$ cat config.mk
export PLATFORM = ihp-sg13g2
export DESIGN_NAME = wb_scoreboard
export DESIGN_NICKNAME = d
export VERILOG_FILES = /design/src/rtl/cpu_pkg.sv /design/src/rtl/wb_fifo.sv /design/src/rtl/wb_scoreboard.sv
export SDC_FILE = /design/constraint.sdc
export NUM_CORES = 1
export LEC_CHECK = 0
export BUFFER_PORTS_ARGS = -buffer_cell sg13g2_buf_1
export CORE_MARGIN = 20
export CORE_UTILIZATION = 50
export CTS_CLUSTER_DIAMETER = 80
export DETAILED_ROUTE_END_ITERATION = 10
export PLACE_DENSITY = 0.74
export SLEW_MARGIN = 15
export SYNTH_ARGS = -nofsm -noshare
export SYNTH_HDL_FRONTEND = slang
export SYNTH_SLANG_ARGS = --single-unit
$ cat constraint.sdc
create_clock -name clk -period 3.81 [get_ports clk]
set_clock_uncertainty 0.1 [all_clocks]
set_input_delay 0.5715 -clock clk [delete_from_list [all_inputs] [get_ports clk]]
set_output_delay 0.5715 -clock clk [all_outputs]
set_load 0.05 [all_outputs]
$ cat src/rtl/cpu_pkg.sv
// Shared CPU definitions: datapath width, register-file geometry and the
// write-back entry carried from the long-latency unit to the register file.
package cpu_pkg;
  localparam int XLEN       = 32;
  localparam int REG_ADDR_W = 5;
  localparam int REG_COUNT  = 32;

  typedef struct packed {
    logic [REG_ADDR_W-1:0] rd;
    logic [XLEN-1:0]       data;
  } wb_entry;
endpackage

$ cat src/rtl/wb_fifo.sv
// Synchronous FIFO for buffered long-latency results; push and pop may
// occur in the same cycle at any occupancy, including full.
module wb_fifo #(
  parameter int WIDTH = 37,
  parameter int DEPTH = 2
) (
  input  logic                     clk,
  input  logic                     rst,
  input  logic                     i_push,
  input  logic                     i_pop,
  input  logic [WIDTH-1:0]         i_data,
  output logic [WIDTH-1:0]         o_data,
  output logic                     o_full,
  output logic                     o_empty,
  output logic [$clog2(DEPTH):0]   o_count
);
  localparam int AW = $clog2(DEPTH);

  logic [WIDTH-1:0] r_mem [DEPTH];
  logic [AW:0]      r_wr_ptr;
  logic [AW:0]      r_rd_ptr;
  logic             w_do_push;
  logic             w_do_pop;

  // Pointers carry one extra wrap bit so full and empty are distinguishable.
  assign o_count   = r_wr_ptr - r_rd_ptr;
  assign o_full    = (o_count == (AW+1)'(DEPTH));
  assign o_empty   = (o_count == '0);
  assign w_do_pop  = i_pop && !o_empty;
  assign w_do_push = i_push && (!o_full || w_do_pop);
  assign o_data    = r_mem[r_rd_ptr[AW-1:0]];

  // NOTE: sequential state uses non-blocking assignments so every register
  // samples pre-edge values regardless of block ordering.
  always_ff @(posedge clk or posedge rst) begin
    if (rst) begin
      r_wr_ptr <= '0;
      r_rd_ptr <= '0;
    end else begin
      if (w_do_push) r_wr_ptr <= r_wr_ptr + 1'b1;
      if (w_do_pop)  r_rd_ptr <= r_rd_ptr + 1'b1;
    end
  end

  // NOTE: storage is left out of reset; the pointers alone define validity,
  // and an unreset array maps onto plain RAM cells.
  always_ff @(posedge clk) begin
    if (w_do_push) r_mem[r_wr_ptr[AW-1:0]] <= i_data;
  end
endmodule

$ cat src/rtl/wb_scoreboard.sv
// Write-back controller: arbitrates the single register-file write port
// between the ALU and buffered long results, and tracks busy registers.
module wb_scoreboard
  import cpu_pkg::*;
#(
  parameter int XLEN       = cpu_pkg::XLEN,
  parameter int FIFO_DEPTH = 2
) (
  input  logic                  clk,
  input  logic                  rst,
  input  logic                  issue_valid,
  input  logic                  issue_long,
  input  logic [REG_ADDR_W-1:0] issue_rs1,
  input  logic [REG_ADDR_W-1:0] issue_rs2,
  input  logic [REG_ADDR_W-1:0] issue_rd,
  output logic                  stall,
  input  logic                  alu_valid,
  input  logic [REG_ADDR_W-1:0] alu_rd,
  input  logic [XLEN-1:0]       alu_data,
  input  logic                  long_valid,
  output logic                  long_ready,
  input  logic [REG_ADDR_W-1:0] long_rd,
  input  logic [XLEN-1:0]       long_data,
  output logic                  write_reg,
  output logic [REG_ADDR_W-1:0] target_reg,
  output logic [XLEN-1:0]       write_rd_data,
  output logic                  idle
);
  localparam int EW = REG_ADDR_W + XLEN;

  logic [REG_COUNT-1:0]        r_busy;
  logic [REG_COUNT-1:0]        w_next_busy;
  logic                        w_alu_wr;
  logic                        w_fifo_wr;
  logic                        w_push;
  logic                        w_issue_set;
  logic [EW-1:0]               w_head;
  logic [REG_ADDR_W-1:0]       w_head_rd;
  logic [XLEN-1:0]             w_head_data;
  logic                        w_full;
  logic                        w_empty;
  logic [$clog2(FIFO_DEPTH):0] w_count;

  assign stall = issue_valid &&
                 (r_busy[issue_rs1] || r_busy[issue_rs2] || r_busy[issue_rd]);
  assign w_issue_set = issue_valid && !stall && issue_long && (issue_rd != '0);

  assign long_ready = !w_full;
  assign w_push     = long_valid && long_ready && (long_rd != '0);
  assign w_alu_wr   = alu_valid && (alu_rd != '0);
  assign w_fifo_wr  = !w_alu_wr && !w_empty;

  assign w_head_rd   = w_head[EW-1:XLEN];
  assign w_head_data = w_head[XLEN-1:0];
  assign idle        = (r_busy == '0) && (w_count == '0);

  wb_fifo #(
    .WIDTH (EW),
    .DEPTH (FIFO_DEPTH)
  ) u_fifo (
    .clk     (clk),
    .rst     (rst),
    .i_push  (w_push),
    .i_pop   (w_fifo_wr),
    .i_data  ({long_rd, long_data}),
    .o_data  (w_head),
    .o_full  (w_full),
    .o_empty (w_empty),
    .o_count (w_count)
  );

  // NOTE: every signal driven in an always_comb gets a default first, so no
  // path leaves it unassigned and no latch is inferred.
  always_comb begin
    write_reg     = 1'b0;
    target_reg    = '0;
    write_rd_data = '0;
    if (w_alu_wr) begin
      write_reg     = 1'b1;
      target_reg    = alu_rd;
      write_rd_data = alu_data;
    end else if (w_fifo_wr) begin
      write_reg     = 1'b1;
      target_reg    = w_head_rd;
      write_rd_data = w_head_data;
    end
  end

  // Set is applied after clear so it wins if both ever target one bit.
  always_comb begin
    w_next_busy = r_busy;
    if (w_fifo_wr)   w_next_busy[w_head_rd] = 1'b0;
    if (w_issue_set) w_next_busy[issue_rd]  = 1'b1;
    w_next_busy[0] = 1'b0;
  end

  always_ff @(posedge clk or posedge rst) begin
    if (rst) r_busy <= '0;
    else     r_busy <= w_next_busy;
  end
endmodule

==> run metrics, run 1 <==
GR Overflow Total=0; H-tree lvl count=4; power per cell area=415.8 mW/mm²; relative slew slack=73.50%; max-fanout violation count=1; slowest stage cell, crit path=buf_1; final setup fails=0; well tap count=0; initial antenna violation count=0; post-synth top area share=45.98%; via count=5463; required time worst endpoint=between 3000 and 4000 ps; fin crit share=73.51%; most frequent cell after synthesis=dfrbpq_1; RSZ-0062 raised after global routing=no; core area=0.02243 mm²; TritonCTS buffer count=17; Ant. Diodes=0; share of layout cells above drive strength 1=under 10%; Crit path top cell by count=buf_1; post-route cell area=around 0.014 mm²; Worst-path clk slew=30 ps; kind of end point of the critical path=output pin; Seq/Total Area, Yosys=45.98%; fill count=1172; clock buffer depth=2; gp weighted congestion=roughly 0.61; Critical Path AT=2130 ps; DRT antenna net count=0; first-pass GRT wire length=38940 µm; Max Slew Vio Count=0; worst-path maximum fanout=8; Final Hold Vio Count=0; synthesized flop and latch total=109; post-DP HPWL=20840 µm; Die X=192.4 µm; Area growth syn-to-layout=17.70%; crit start category=input pin; fmax=around 0.36 GHz; cts repair resizes=0; max cap viols=0; I/O Buffers=135; path type of the worst setup path=input pin to output pin; Routed WL per cell=29.61 µm; DRC viols=0; Starting Density=51.78%; vias per inst=6.345; most used flip-flop cell after synthesis=dfrbpq_1; Die H=192.4 µm; drt total wl=approximately 25000 µm; CTS Hold Buffers Added=0; global-route usage over all layers=9.280%; Area contributors post-synth=dfrbpq_1 46%, mux2_1 15%, o21ai_1 5.5%; P_leak=624.8 nW; TritonRoute pass-1 iters=4; status=complete, but fails checks; Post CTS Setup Buffer Count=0; Skew-Pair Late Insertion Delay=approximately 300 ps; crit-path max cell delay=250 ps; slew of the pin with the lowest slew margin=664.6 ps; row cnt=39; failing checks=fanout limit; minimum clock period=2801 ps; synthesized cell area=0.01161 mm²; Root Driver=buf_8; DIE AREA=between 0.03 and 0.04 mm²; Hold WC Path Type=flip-flop to flip-flop; Clock Sinks=roughly 110; largest net degree at the start of global routing=17; commonest cells in the netlist=109 x dfrbpq_1, 99 x mux2_1, 70 x o21ai_1, 49 x nor2b_1, 42 x nor3_1; num ports=between 100 and 150; vias in the first global route=5599; synthesized netlist cell count=636; initial drt markers=306; setup TNS=0 ps; CP bufs+invs=3; CP cell instances=buf_1, buf_1, mux2_1, a22oi_1, o21ai_1, nor4_2, nand3_1, and2_1, buf_1; post-synthesis cell type count=33; layout net count=955; DP Area=approximately 0.013 mm²; CP top delay family=buffers and inverters; Post-Syn Area per Cell=between 15 and 20 µm²; CTS tree=built; Worst IR Drop VDD=between 4000 and 5000 µV; Yosys warning count=1; FF-to-FF setup slack=1820 ps; Synth area leader=dfrbpq_1
[per-stage QoR]
step           hold WS [ps]  power (W)  setup WS (ps)  utilization (%)  std cells
2_1_floorplan         168.4   0.004199           1560                -        709
3_3_place_gp          178.6   0.004645           1081            57.53        841
3_5_place_dp          185.2   0.004742           1021            57.53        841
4_1_cts               193.4   0.005702           1052            60.94        861
5_1_grt               204.2   0.005960          924.9            60.94        861
6_report              189.7   0.005684           1009            60.94        861
[layout by cell type, fill, tap and decap left out]
cell and n:
buf_1 186, dfrbpq_1 109, mux2_1 99, tiehi 74
o21ai_1 70, nor2b_1 49, nor3_1 42, a21o_1 35
a21oi_1 33, inv_1 20, nand2b_1 19, nand2_1 16
buf_16 16, nor4_1 14, nor2_1 13, a22oi_1 12
mux4_1 11, nand4_1 10, nand3_1 5, or2_1 5
xnor2_1 4, and2_1 4, nand3b_1 4, xor2_1 2
nor4_2 2, a221oi_1 1, or4_1 1, and4_1 1
or3_1 1, nor3_2 1, buf_8 1, buf_2 1
[sequential cells by signal (all words and copies together), names as in the netlist]
name / flops
u_fifo.r_mem: 74
r_busy: 31
u_fifo.r_rd_ptr: 2
u_fifo.r_wr_ptr: 2
[worst paths after layout]
check / start / end / cells past startpoint
worst max-delay path: issue_rd[0] / stall / 9
worst min-delay path: u_fifo.r_wr_ptr[1]$_DFFE_PP0P_ / u_fifo.r_wr_ptr[1]$_DFFE_PP0P_ / 1
worst max register to register: u_fifo.r_rd_ptr[0]$_DFFE_PP0P_ / u_fifo.r_mem[1][12]$_DFFE_PP_ / 7
worst min register to register: u_fifo.r_wr_ptr[1]$_DFFE_PP0P_ / u_fifo.r_wr_ptr[1]$_DFFE_PP0P_ / 1
max in group asynchronous: rst / r_busy[4]$_DFF_PP0_ / 4
min in group asynchronous: rst / r_busy[13]$_DFF_PP0_ / 2
[logic make-up (layout without fill, tap and decap cells)]
logic type	Yosys count	after routing	share of synthesized area, %
simple gates	187	187	15.06
compound gates	151	151	13.12
mux	110	110	19.08
flops	109	109	45.98
buf+inv	72	224	5.952
xor+xnor	6	6	0.7499
other cells	1	74	0.06249
[where the power goes]
part / internal [W] / switching, W
Sequential: 0.00235 / 0.000323
Clock: 0.000631 / 0.000320
Combinational: 0.000915 / 0.00114
[area by class of cell]
class                           count  area (µm²)  share of cell area (%)
Clock buffer                       17       749.3                   5.482
Clock inverter                      3       16.33                  0.1195
Timing Repair Buffer              187        1359                   9.942
Inverter                           17       92.53                  0.6769
Tie cell                           74       537.1                   3.929
Sequential cell                   109        5340                   39.06
Multi-Input combinational cell    454        5576                   40.79
[worst register-to-register path, stage by stage, from the launching register on]
cell and delay (ps):
dfrbpq_1 230, xnor2_1 130, nand2_1 70, nand4_1 450, buf_2 240, buf_1 210, buf_1 240, mux2_1 190
[metal layers]
metal	GRT usage [%]	wire, µm	vias to the layer above
Metal4	0.3161	1278	0
Metal1	-	-	2759
Metal5	0	0	-
Metal3	14.17	11030	195
Metal2	23.74	13190	2509
No activity file was read; power rests on OpenSTA's default activity.
==> inputs of run 2 (changes only) <==
--- a/config.mk
+++ b/config.mk
@@ -5,12 +5,13 @@
 export SDC_FILE = /design/constraint.sdc
 export NUM_CORES = 1
 export LEC_CHECK = 0
+export ABC_AREA = 1
 export BUFFER_PORTS_ARGS = -buffer_cell sg13g2_buf_1
 export CORE_MARGIN = 20
 export CORE_UTILIZATION = 50
 export CTS_CLUSTER_DIAMETER = 80
 export DETAILED_ROUTE_END_ITERATION = 10
-export PLACE_DENSITY = 0.74
+export PLACE_DENSITY = 0.76
 export SLEW_MARGIN = 15
 export SYNTH_ARGS = -nofsm -noshare
 export SYNTH_HDL_FRONTEND = slang
==> constraint.sdc (replaced) <==
create_clock -name clk -period 2.3 [get_ports clk]
set_clock_uncertainty 0.1 [all_clocks]
set_input_delay 0.345 -clock clk [delete_from_list [all_inputs] [get_ports clk]]
set_output_delay 0.345 -clock clk [all_outputs]
set_load 0.05 [all_outputs]
==> run 2 against run 1 <==
- the flow still finishes with violations (fanout limit)
- via count increased by 21%
- sequential share of layout area shrank 3.9 points
- flip-flop and latch count is the same
- die area up 6.7%
- critical endpoint unchanged
- largest power group unchanged
==> run metrics, run 2 <==
status=complete, but fails checks; failing checks=fanout limit; initial drt markers=348 (+14%); num ports=136 (unchanged); Worst Hold Margin=129.5 ps (-60.26 ps); RSZ-0062 raised after global routing=no; grt Metal3 use=15.40% (+1.2 points); layout net count=1279 (+34%); core area=0.02455 mm² (+9.4%); Final Hold Vio Count=0 (unchanged); commonest cells in the netlist=196 x nand2_1, 146 x o21ai_1, 109 x dfrbpq_1, 78 x inv_1, 63 x nand3_1; Skew-Pair Late Insertion Delay=300 ps (about the same); Max Slew Vio Count=0 (unchanged); Final Power=0.009118 W (+60%); DIE AREA=0.03949 mm² (+6.7%); Post-Syn Area per Cell=13.37 µm² (-27%); path type of the worst setup path=input pin to output pin; minimum clock period=2127 ps; synthesized netlist cell count=942 (+48%); largest net degree at the start of global routing=17 (unchanged); row cnt=41 (+5.1%); most frequent cell after synthesis=nand2_1; post-route cell area=0.01520 mm² (+11%); TritonRoute pass-1 iters=4 (unchanged); max-fanout violation count=1 (unchanged); Area growth syn-to-layout=20.69%; Die H=198.7 µm (+3.3%); well tap count=0 (unchanged); synthesized flop and latch total=109 (unchanged); via count=6637 (+21%); commonest non-fill, non-tap cells in the layout=195 x nand2_1, 174 x buf_1, 146 x o21ai_1; max FFs per register=74 (unchanged); CP cell instances=buf_1, nor2_2, nand2_2, nand2_2, nor2_1, nor2_1, nor2_2, nand2_2, nor2_2, nand2_2, nor2_2, a21oi_1, buf_1; kind of end point of the critical path=output pin; most used flip-flop cell after synthesis=dfrbpq_1; P_leak=668.6 nW (+7.0%); setup TNS=0 ps (unchanged); initial antenna violation count=0 (unchanged); CTS tree=built; GR Util Metal2=23.70% (-0.041 points); fill count=1367 (+17%); Synth area leader=dfrbpq_1; post-DP HPWL=22120 µm (+6.1%); power per cell area=599.8 mW/mm² (+44%); Clock Sinks=109 (unchanged); Routed WL per cell=23.27 µm (-21%); share of layout cells above drive strength 1=8.608% (+6.2 points); DP Area=0.01443 mm² (+12%); crit start category=input pin; required time worst endpoint=1860 ps (-1280 ps); final setup fails=0 (unchanged); worst-path maximum fanout=8 (unchanged); Hold WC Path Type=input pin to flip-flop; vias in the first global route=6650 (+19%); crit-path max cell delay=210 ps (-40 ps); fmax=0.4701 GHz; gp weighted congestion=0.5992 (-1.9%); clock buffer depth=2 (unchanged); slowest stage cell, crit path=buf_1; Metal4 GRT Util=0.02269% (-0.29 points); max cap viols=0 (unchanged); Root Driver=buf_8; Critical Path AT=1680 ps (-450 ps); fin crit share=92.49%; Die X=198.7 µm (+3.3%); DRC viols=0 (unchanged); TritonCTS buffer count=17 (unchanged); I/O Buffers=135 (unchanged); Seq/Total Area, Yosys=42.39% (-3.6 points); Post CTS Setup Buffer Count=0 (unchanged); Yosys warning count=1 (unchanged); H-tree lvl count=4 (unchanged); vias per inst=5.601 (-12%); Area contributors post-synth=dfrbpq_1 42%, nand2_1 11%, o21ai_1 11%; GR Overflow Total=0 (unchanged); post-synth top area share=42.39% (-3.6 points); first-pass GRT wire length=43560 µm (+12%); Most Used Layer, Global Route=Metal2; slew of the pin with the lowest slew margin=338.7 ps (-325.9 ps); relative slew slack=86.49% (+13 points); Worst IR Drop VDD=14510 µV (+250%); commonest non-fill, non-tap cell in the layout=nand2_1; Worst-path clk slew=30 ps (about the same); Ant. Diodes=0 (unchanged); DRT antenna net count=0 (unchanged); drt total wl=27580 µm (+8.2%); post-synthesis cell type count=26 (-21%); global-route usage over all layers=9.551% (+0.27 points); synthesized cell area=0.01260 mm² (+8.5%); Starting Density=51.31% (-0.47 points)
## run 2: changes by cell type in the layout (fill, tap and decap cells not counted), sizes merged, moves of 13 or more
cell	change
nand2	+199
mux2	-99
o21ai	+76
inv	+65
nor2	+60
nand3	+58
nor3	-38
nand2b	+37
a21o	-33
buf	+26
nand4	+23
nor2b	-13
## run 2: power by group
part           switching (W)  internal [W]  total [W]
combinational        0.00202       0.00131    0.00333
sequential          0.000432       0.00377    0.00420
clock               0.000544       0.00105    0.00159
total                0.00300       0.00612    0.00912
## run 2: routing by layer
| metal | part of all wire, % | wire length (µm) |
|---|---|---|
| Metal2 | 52 | 14290 |
| Metal3 | 45 | 12360 |
| Metal4 | 3.3 | 900 |
| Metal5 | 0.10 | 28 |
## run 2: area by class of cell
class	instances	area, µm²	share of cell area [%]
multi-input cells	687	5980	39.34
flip-flops and latches	109	5340	35.13
repair buffers	213	2096	13.79
clock buffers	17	749.3	4.930
tie cells	74	537.1	3.533
inverters	82	482.6	3.175
clock inverters	3	16.33	0.1074
## run 2: worst paths after layout
kind | cells past startpoint | from | slack [ps] | endpoint
worst max-delay path | 13 | issue_rd[1] | 170 | stall
worst min-delay path | 3 | long_data[30] | 130 | u_fifo.r_mem[1][30]$_DFFE_PP_
max in group asynchronous | 4 | rst | 1290 | r_busy[20]$_DFF_PP0_
worst min register to register | 2 | u_fifo.r_mem[1][34]$_DFFE_PP_ | 190 | u_fifo.r_mem[1][34]$_DFFE_PP_
min in group asynchronous | 2 | rst | 260 | u_fifo.r_wr_ptr[1]$_DFFE_PP0P_
worst max register to register | 9 | u_fifo.r_rd_ptr[0]$_DFFE_PP0P_ | 410 | r_busy[9]$_DFF_PP0_
## run 2: repair_timing
item	4_1_cts	5_1_grt
hold buffers	0	0
endpoints found under the setup margin	0	11
gates resized for setup	0	3
## run 2: kinds of logic (layout without fill, tap and decap cells)
| logic type | count (synthesis) | count (layout) | synth area share (%) |
|---|---|---|---|
| flip-flops | 109 | 109 | 42.39 |
| other | 1 | 74 | 0.05762 |
| buffers and inverters | 145 | 315 | 10.10 |
| AND/OR/NAND/NOR | 489 | 489 | 32.87 |
| AO/OA/AOI/OAI | 192 | 192 | 13.89 |
| XOR/XNOR | 6 | 6 | 0.6914 |
## run 2: per-stage QoR
step                std cells  util (%)  setup WS (ps)
floorplan                1015         -          440.7
global placement         1165     58.77          258.6
detailed placement       1165     58.77          178.9
CTS                      1185     61.89          91.41
global route             1185     61.92          25.39
finish                   1185     61.92          172.8
## run 2: critical path, delay by kind of cell
family	cells	cell delay, ps
buffers and inverters	2	410
AND/OR/NAND/NOR	10	840
AO/OA/AOI/OAI	1	100
==> inputs of run 3 (changes only) <==
--- a/config.mk
+++ b/config.mk
@@ -7,11 +7,12 @@
 export LEC_CHECK = 0
 export ABC_AREA = 1
 export BUFFER_PORTS_ARGS = -buffer_cell sg13g2_buf_1
+export CORE_ASPECT_RATIO = 0.9
 export CORE_MARGIN = 20
-export CORE_UTILIZATION = 50
+export CORE_UTILIZATION = 52
 export CTS_CLUSTER_DIAMETER = 80
 export DETAILED_ROUTE_END_ITERATION = 10
-export PLACE_DENSITY = 0.76
+export PLACE_DENSITY = 0.79
 export SLEW_MARGIN = 15
 export SYNTH_ARGS = -nofsm -noshare
 export SYNTH_HDL_FRONTEND = slang
==> run 3 against run 2 <==
- the flow still finishes with violations (fanout limit)
- critical path depth rose by 1
- sequential power is essentially flat
- first-iteration DRC count is 2.6% higher
- non-clock buffer count rose by 1
- critical endpoint unchanged
==> run metrics, run 3 (same netlist as run 2, synthesis figures left out) <==
status=complete, but fails checks; failing checks=fanout limit; Metal4 WL=1013 µm (+13%); Routed WL per cell=23.70 µm (+1.8%); max FFs per register=74 (unchanged); Metal3 Wirelength=12980 µm (+5.0%); num ports=136 (unchanged); minimum clock period=2135 ps (+7.329 ps); gp weighted congestion=0.5797 (-3.3%); required time worst endpoint=1860 ps (about the same); post-DP HPWL=22870 µm (+3.4%); DRT antenna net count=0 (unchanged); I/O Buffers=135 (unchanged); Worst IR Drop VDD=11880 µV (-18%); kind of end point of the critical path=output pin; Critical Path AT=1690 ps (about the same); reg2reg start=r_busy[31]$_DFF_PP0_; Crit path top cell by count=nor2_2; max-fanout violation count=1 (unchanged); slowest stage cell, crit path=buf_1; clock share of power=17.4% (about the same); TritonCTS buffer count=17 (unchanged); fmax=0.4685 GHz (-0.34%); P_leak=607.8 nW (-9.1%); core area=0.02351 mm² (-4.2%); Starting Density=53.57% (+2.3 points); largest net degree at the start of global routing=17 (unchanged); commonest non-fill, non-tap cell in the layout=nand2_1; Die H=187.7 µm (-5.6%); global-route usage over all layers=9.754% (+0.20 points); via count=6704 (+1.0%); row cnt=38 (-7.3%); Root Driver=buf_8; Int Power=0.006106 W (-0.25%); top layer in use=Metal5; GR Overflow Total=0 (unchanged); share of total power in sequential cells=46.2% (about the same); Logic pwr share=36.4% (about the same); CTS tree=built; fin crit share=92.81% (+0.32 points); TritonRoute pass-1 iters=4 (unchanged); slew of the pin with the lowest slew margin=322.7 ps (-15.96 ps); post-route setup slack=165.5 ps (-7.329 ps); sw power=0.003004 W (+0.28%); DIE AREA=0.03829 mm² (-3.0%); initial drt markers=357 (+2.6%); well tap count=0 (unchanged); Worst Hold Path EP=u_fifo.r_mem[0][14]$_DFFE_PP_; vias per inst=5.653 (+0.92%); CP cell instances=buf_1, buf_2, nor2_2, nand2_1, nand2_1, nor2_2, nor2_1, nor2_2, nand2_2, nor2_2, nand2_2, nor2_2, a21oi_1, buf_1; max cap viols=0 (unchanged); CTS Hold Buffers Added=0 (unchanged); RSZ-0062 raised after global routing=no; Metal2 Wirelength=14110 µm (-1.3%); vias in the first global route=6737 (+1.3%); sw frac=32.97% (+0.12 points); Skew-Pair Late Insertion Delay=300 ps (about the same); share of layout cells above drive strength 1=8.263% (-0.34 points); crit-path max cell delay=210 ps (about the same); Area growth syn-to-layout=20.56%; DRC viols=0 (unchanged); commonest non-fill, non-tap cells in the layout=196 x nand2_1, 178 x buf_1, 146 x o21ai_1; final setup fails=0 (unchanged); relative slew slack=87.13% (+0.64 points); worst-path maximum fanout=8 (unchanged); Hold Path Depth=3 (unchanged); crit start category=input pin; drt total wl=28110 µm (+1.9%); Clock Sinks=109 (unchanged); Die X=204.1 µm (+2.7%); cells on worst reg2reg path=12 (+3); Hold Crit Start=long_data[14]; first-pass GRT wire length=44140 µm (+1.3%); dpl ws=192.5 ps (+13.60 ps); Final Hold Vio Count=0 (unchanged); reg-to-reg endpoint=r_busy[8]$_DFF_PP0_; path type of the worst setup path=input pin to output pin; FF-to-FF setup slack=570 ps (+160 ps); clock buffer depth=2 (unchanged); Max Slew Vio Count=0 (unchanged); Ant. Diodes=0 (unchanged); H-tree lvl count=4 (unchanged); Worst-path clk slew=30 ps (about the same); initial antenna violation count=0 (unchanged); layout net count=1280 (+0.078%); Hold WC Path Type=input pin to flip-flop; setup TNS=0 ps (unchanged); power per cell area=600.0 mW/mm² (about the same)
==> run 3: cell types whose count changed in the layout (fill, tap and decap cells not counted) <==
cell,before,now
buf_1,174,178
buf_2,6,4
buf_8,34,33
nand2_1,195,196
nand2_2,20,19
==> run 3: worst max-delay path by stage <==
stage,startpoint,end,cells past startpoint
finish,issue_rd[1],stall,14
global route,u_fifo.r_rd_ptr[0]$_DFFE_PP0P_,write_rd_data[18],7
CTS,u_fifo.r_rd_ptr[0]$_DFFE_PP0P_,write_rd_data[3],7
detailed placement,issue_rd[1],stall,14
global placement,issue_rd[1],stall,14
floorplan,issue_rd[1],stall,13
==> run 3: cell type report <==
type | count | area (µm²)
Multi-Input combinational cell | 687 | 5977
Tie cell | 74 | 537.1
Timing Repair Buffer | 214 | 2083
Clock buffer | 17 | 749.3
Fill cell | 1257 | 8326
Inverter | 82 | 482.6
Sequential cell | 109 | 5340
Clock inverter | 3 | 16.33
==> run 3: power groups by stage <==
stage                     clock network [W]  logic [W]  registers (W)
final                               0.00158    0.00332        0.00421
after floorplan                           0    0.00231        0.00403
after detailed placement                  0    0.00329        0.00422
after CTS                           0.00161    0.00332        0.00420
after global placement                    0    0.00321        0.00420
after global routing                0.00166    0.00365        0.00427
==> run 3: worst max-delay path, delay by kind of cell <==
kind	cells	cell delay, ps
AOI/OAI and AO/OA	1	120
buffers and inverters	3	600
and+or+nand+nor	10	630
==> run 3: repair_timing <==
item                                    CTS  global route
endpoints found under the setup margin    0             1
resized for setup                         0             1
setup buffers                             0             0
==> run 3: metal layers <==
metal | vias up | track usage [%]
Metal3 | 176 | 16.19
Metal2 | 2954 | 23.59
Metal5 | - | 0
Metal4 | 3 | 0
Metal1 | 3571 | -
==> run 3: metrics by stage <==
step	power [W]	utilization, %	area, µm²	hold slack, ps	std cells
after floorplan	0.006347	-	13130	165.7	1015
after global placement	0.007414	61.32	14420	175.6	1166
after detailed placement	0.007519	61.32	14420	179.4	1166
after CTS	0.009131	64.58	15180	119.7	1186
after global routing	0.009593	64.59	15180	125.5	1186
final	0.009112	64.59	15180	134.1	1186
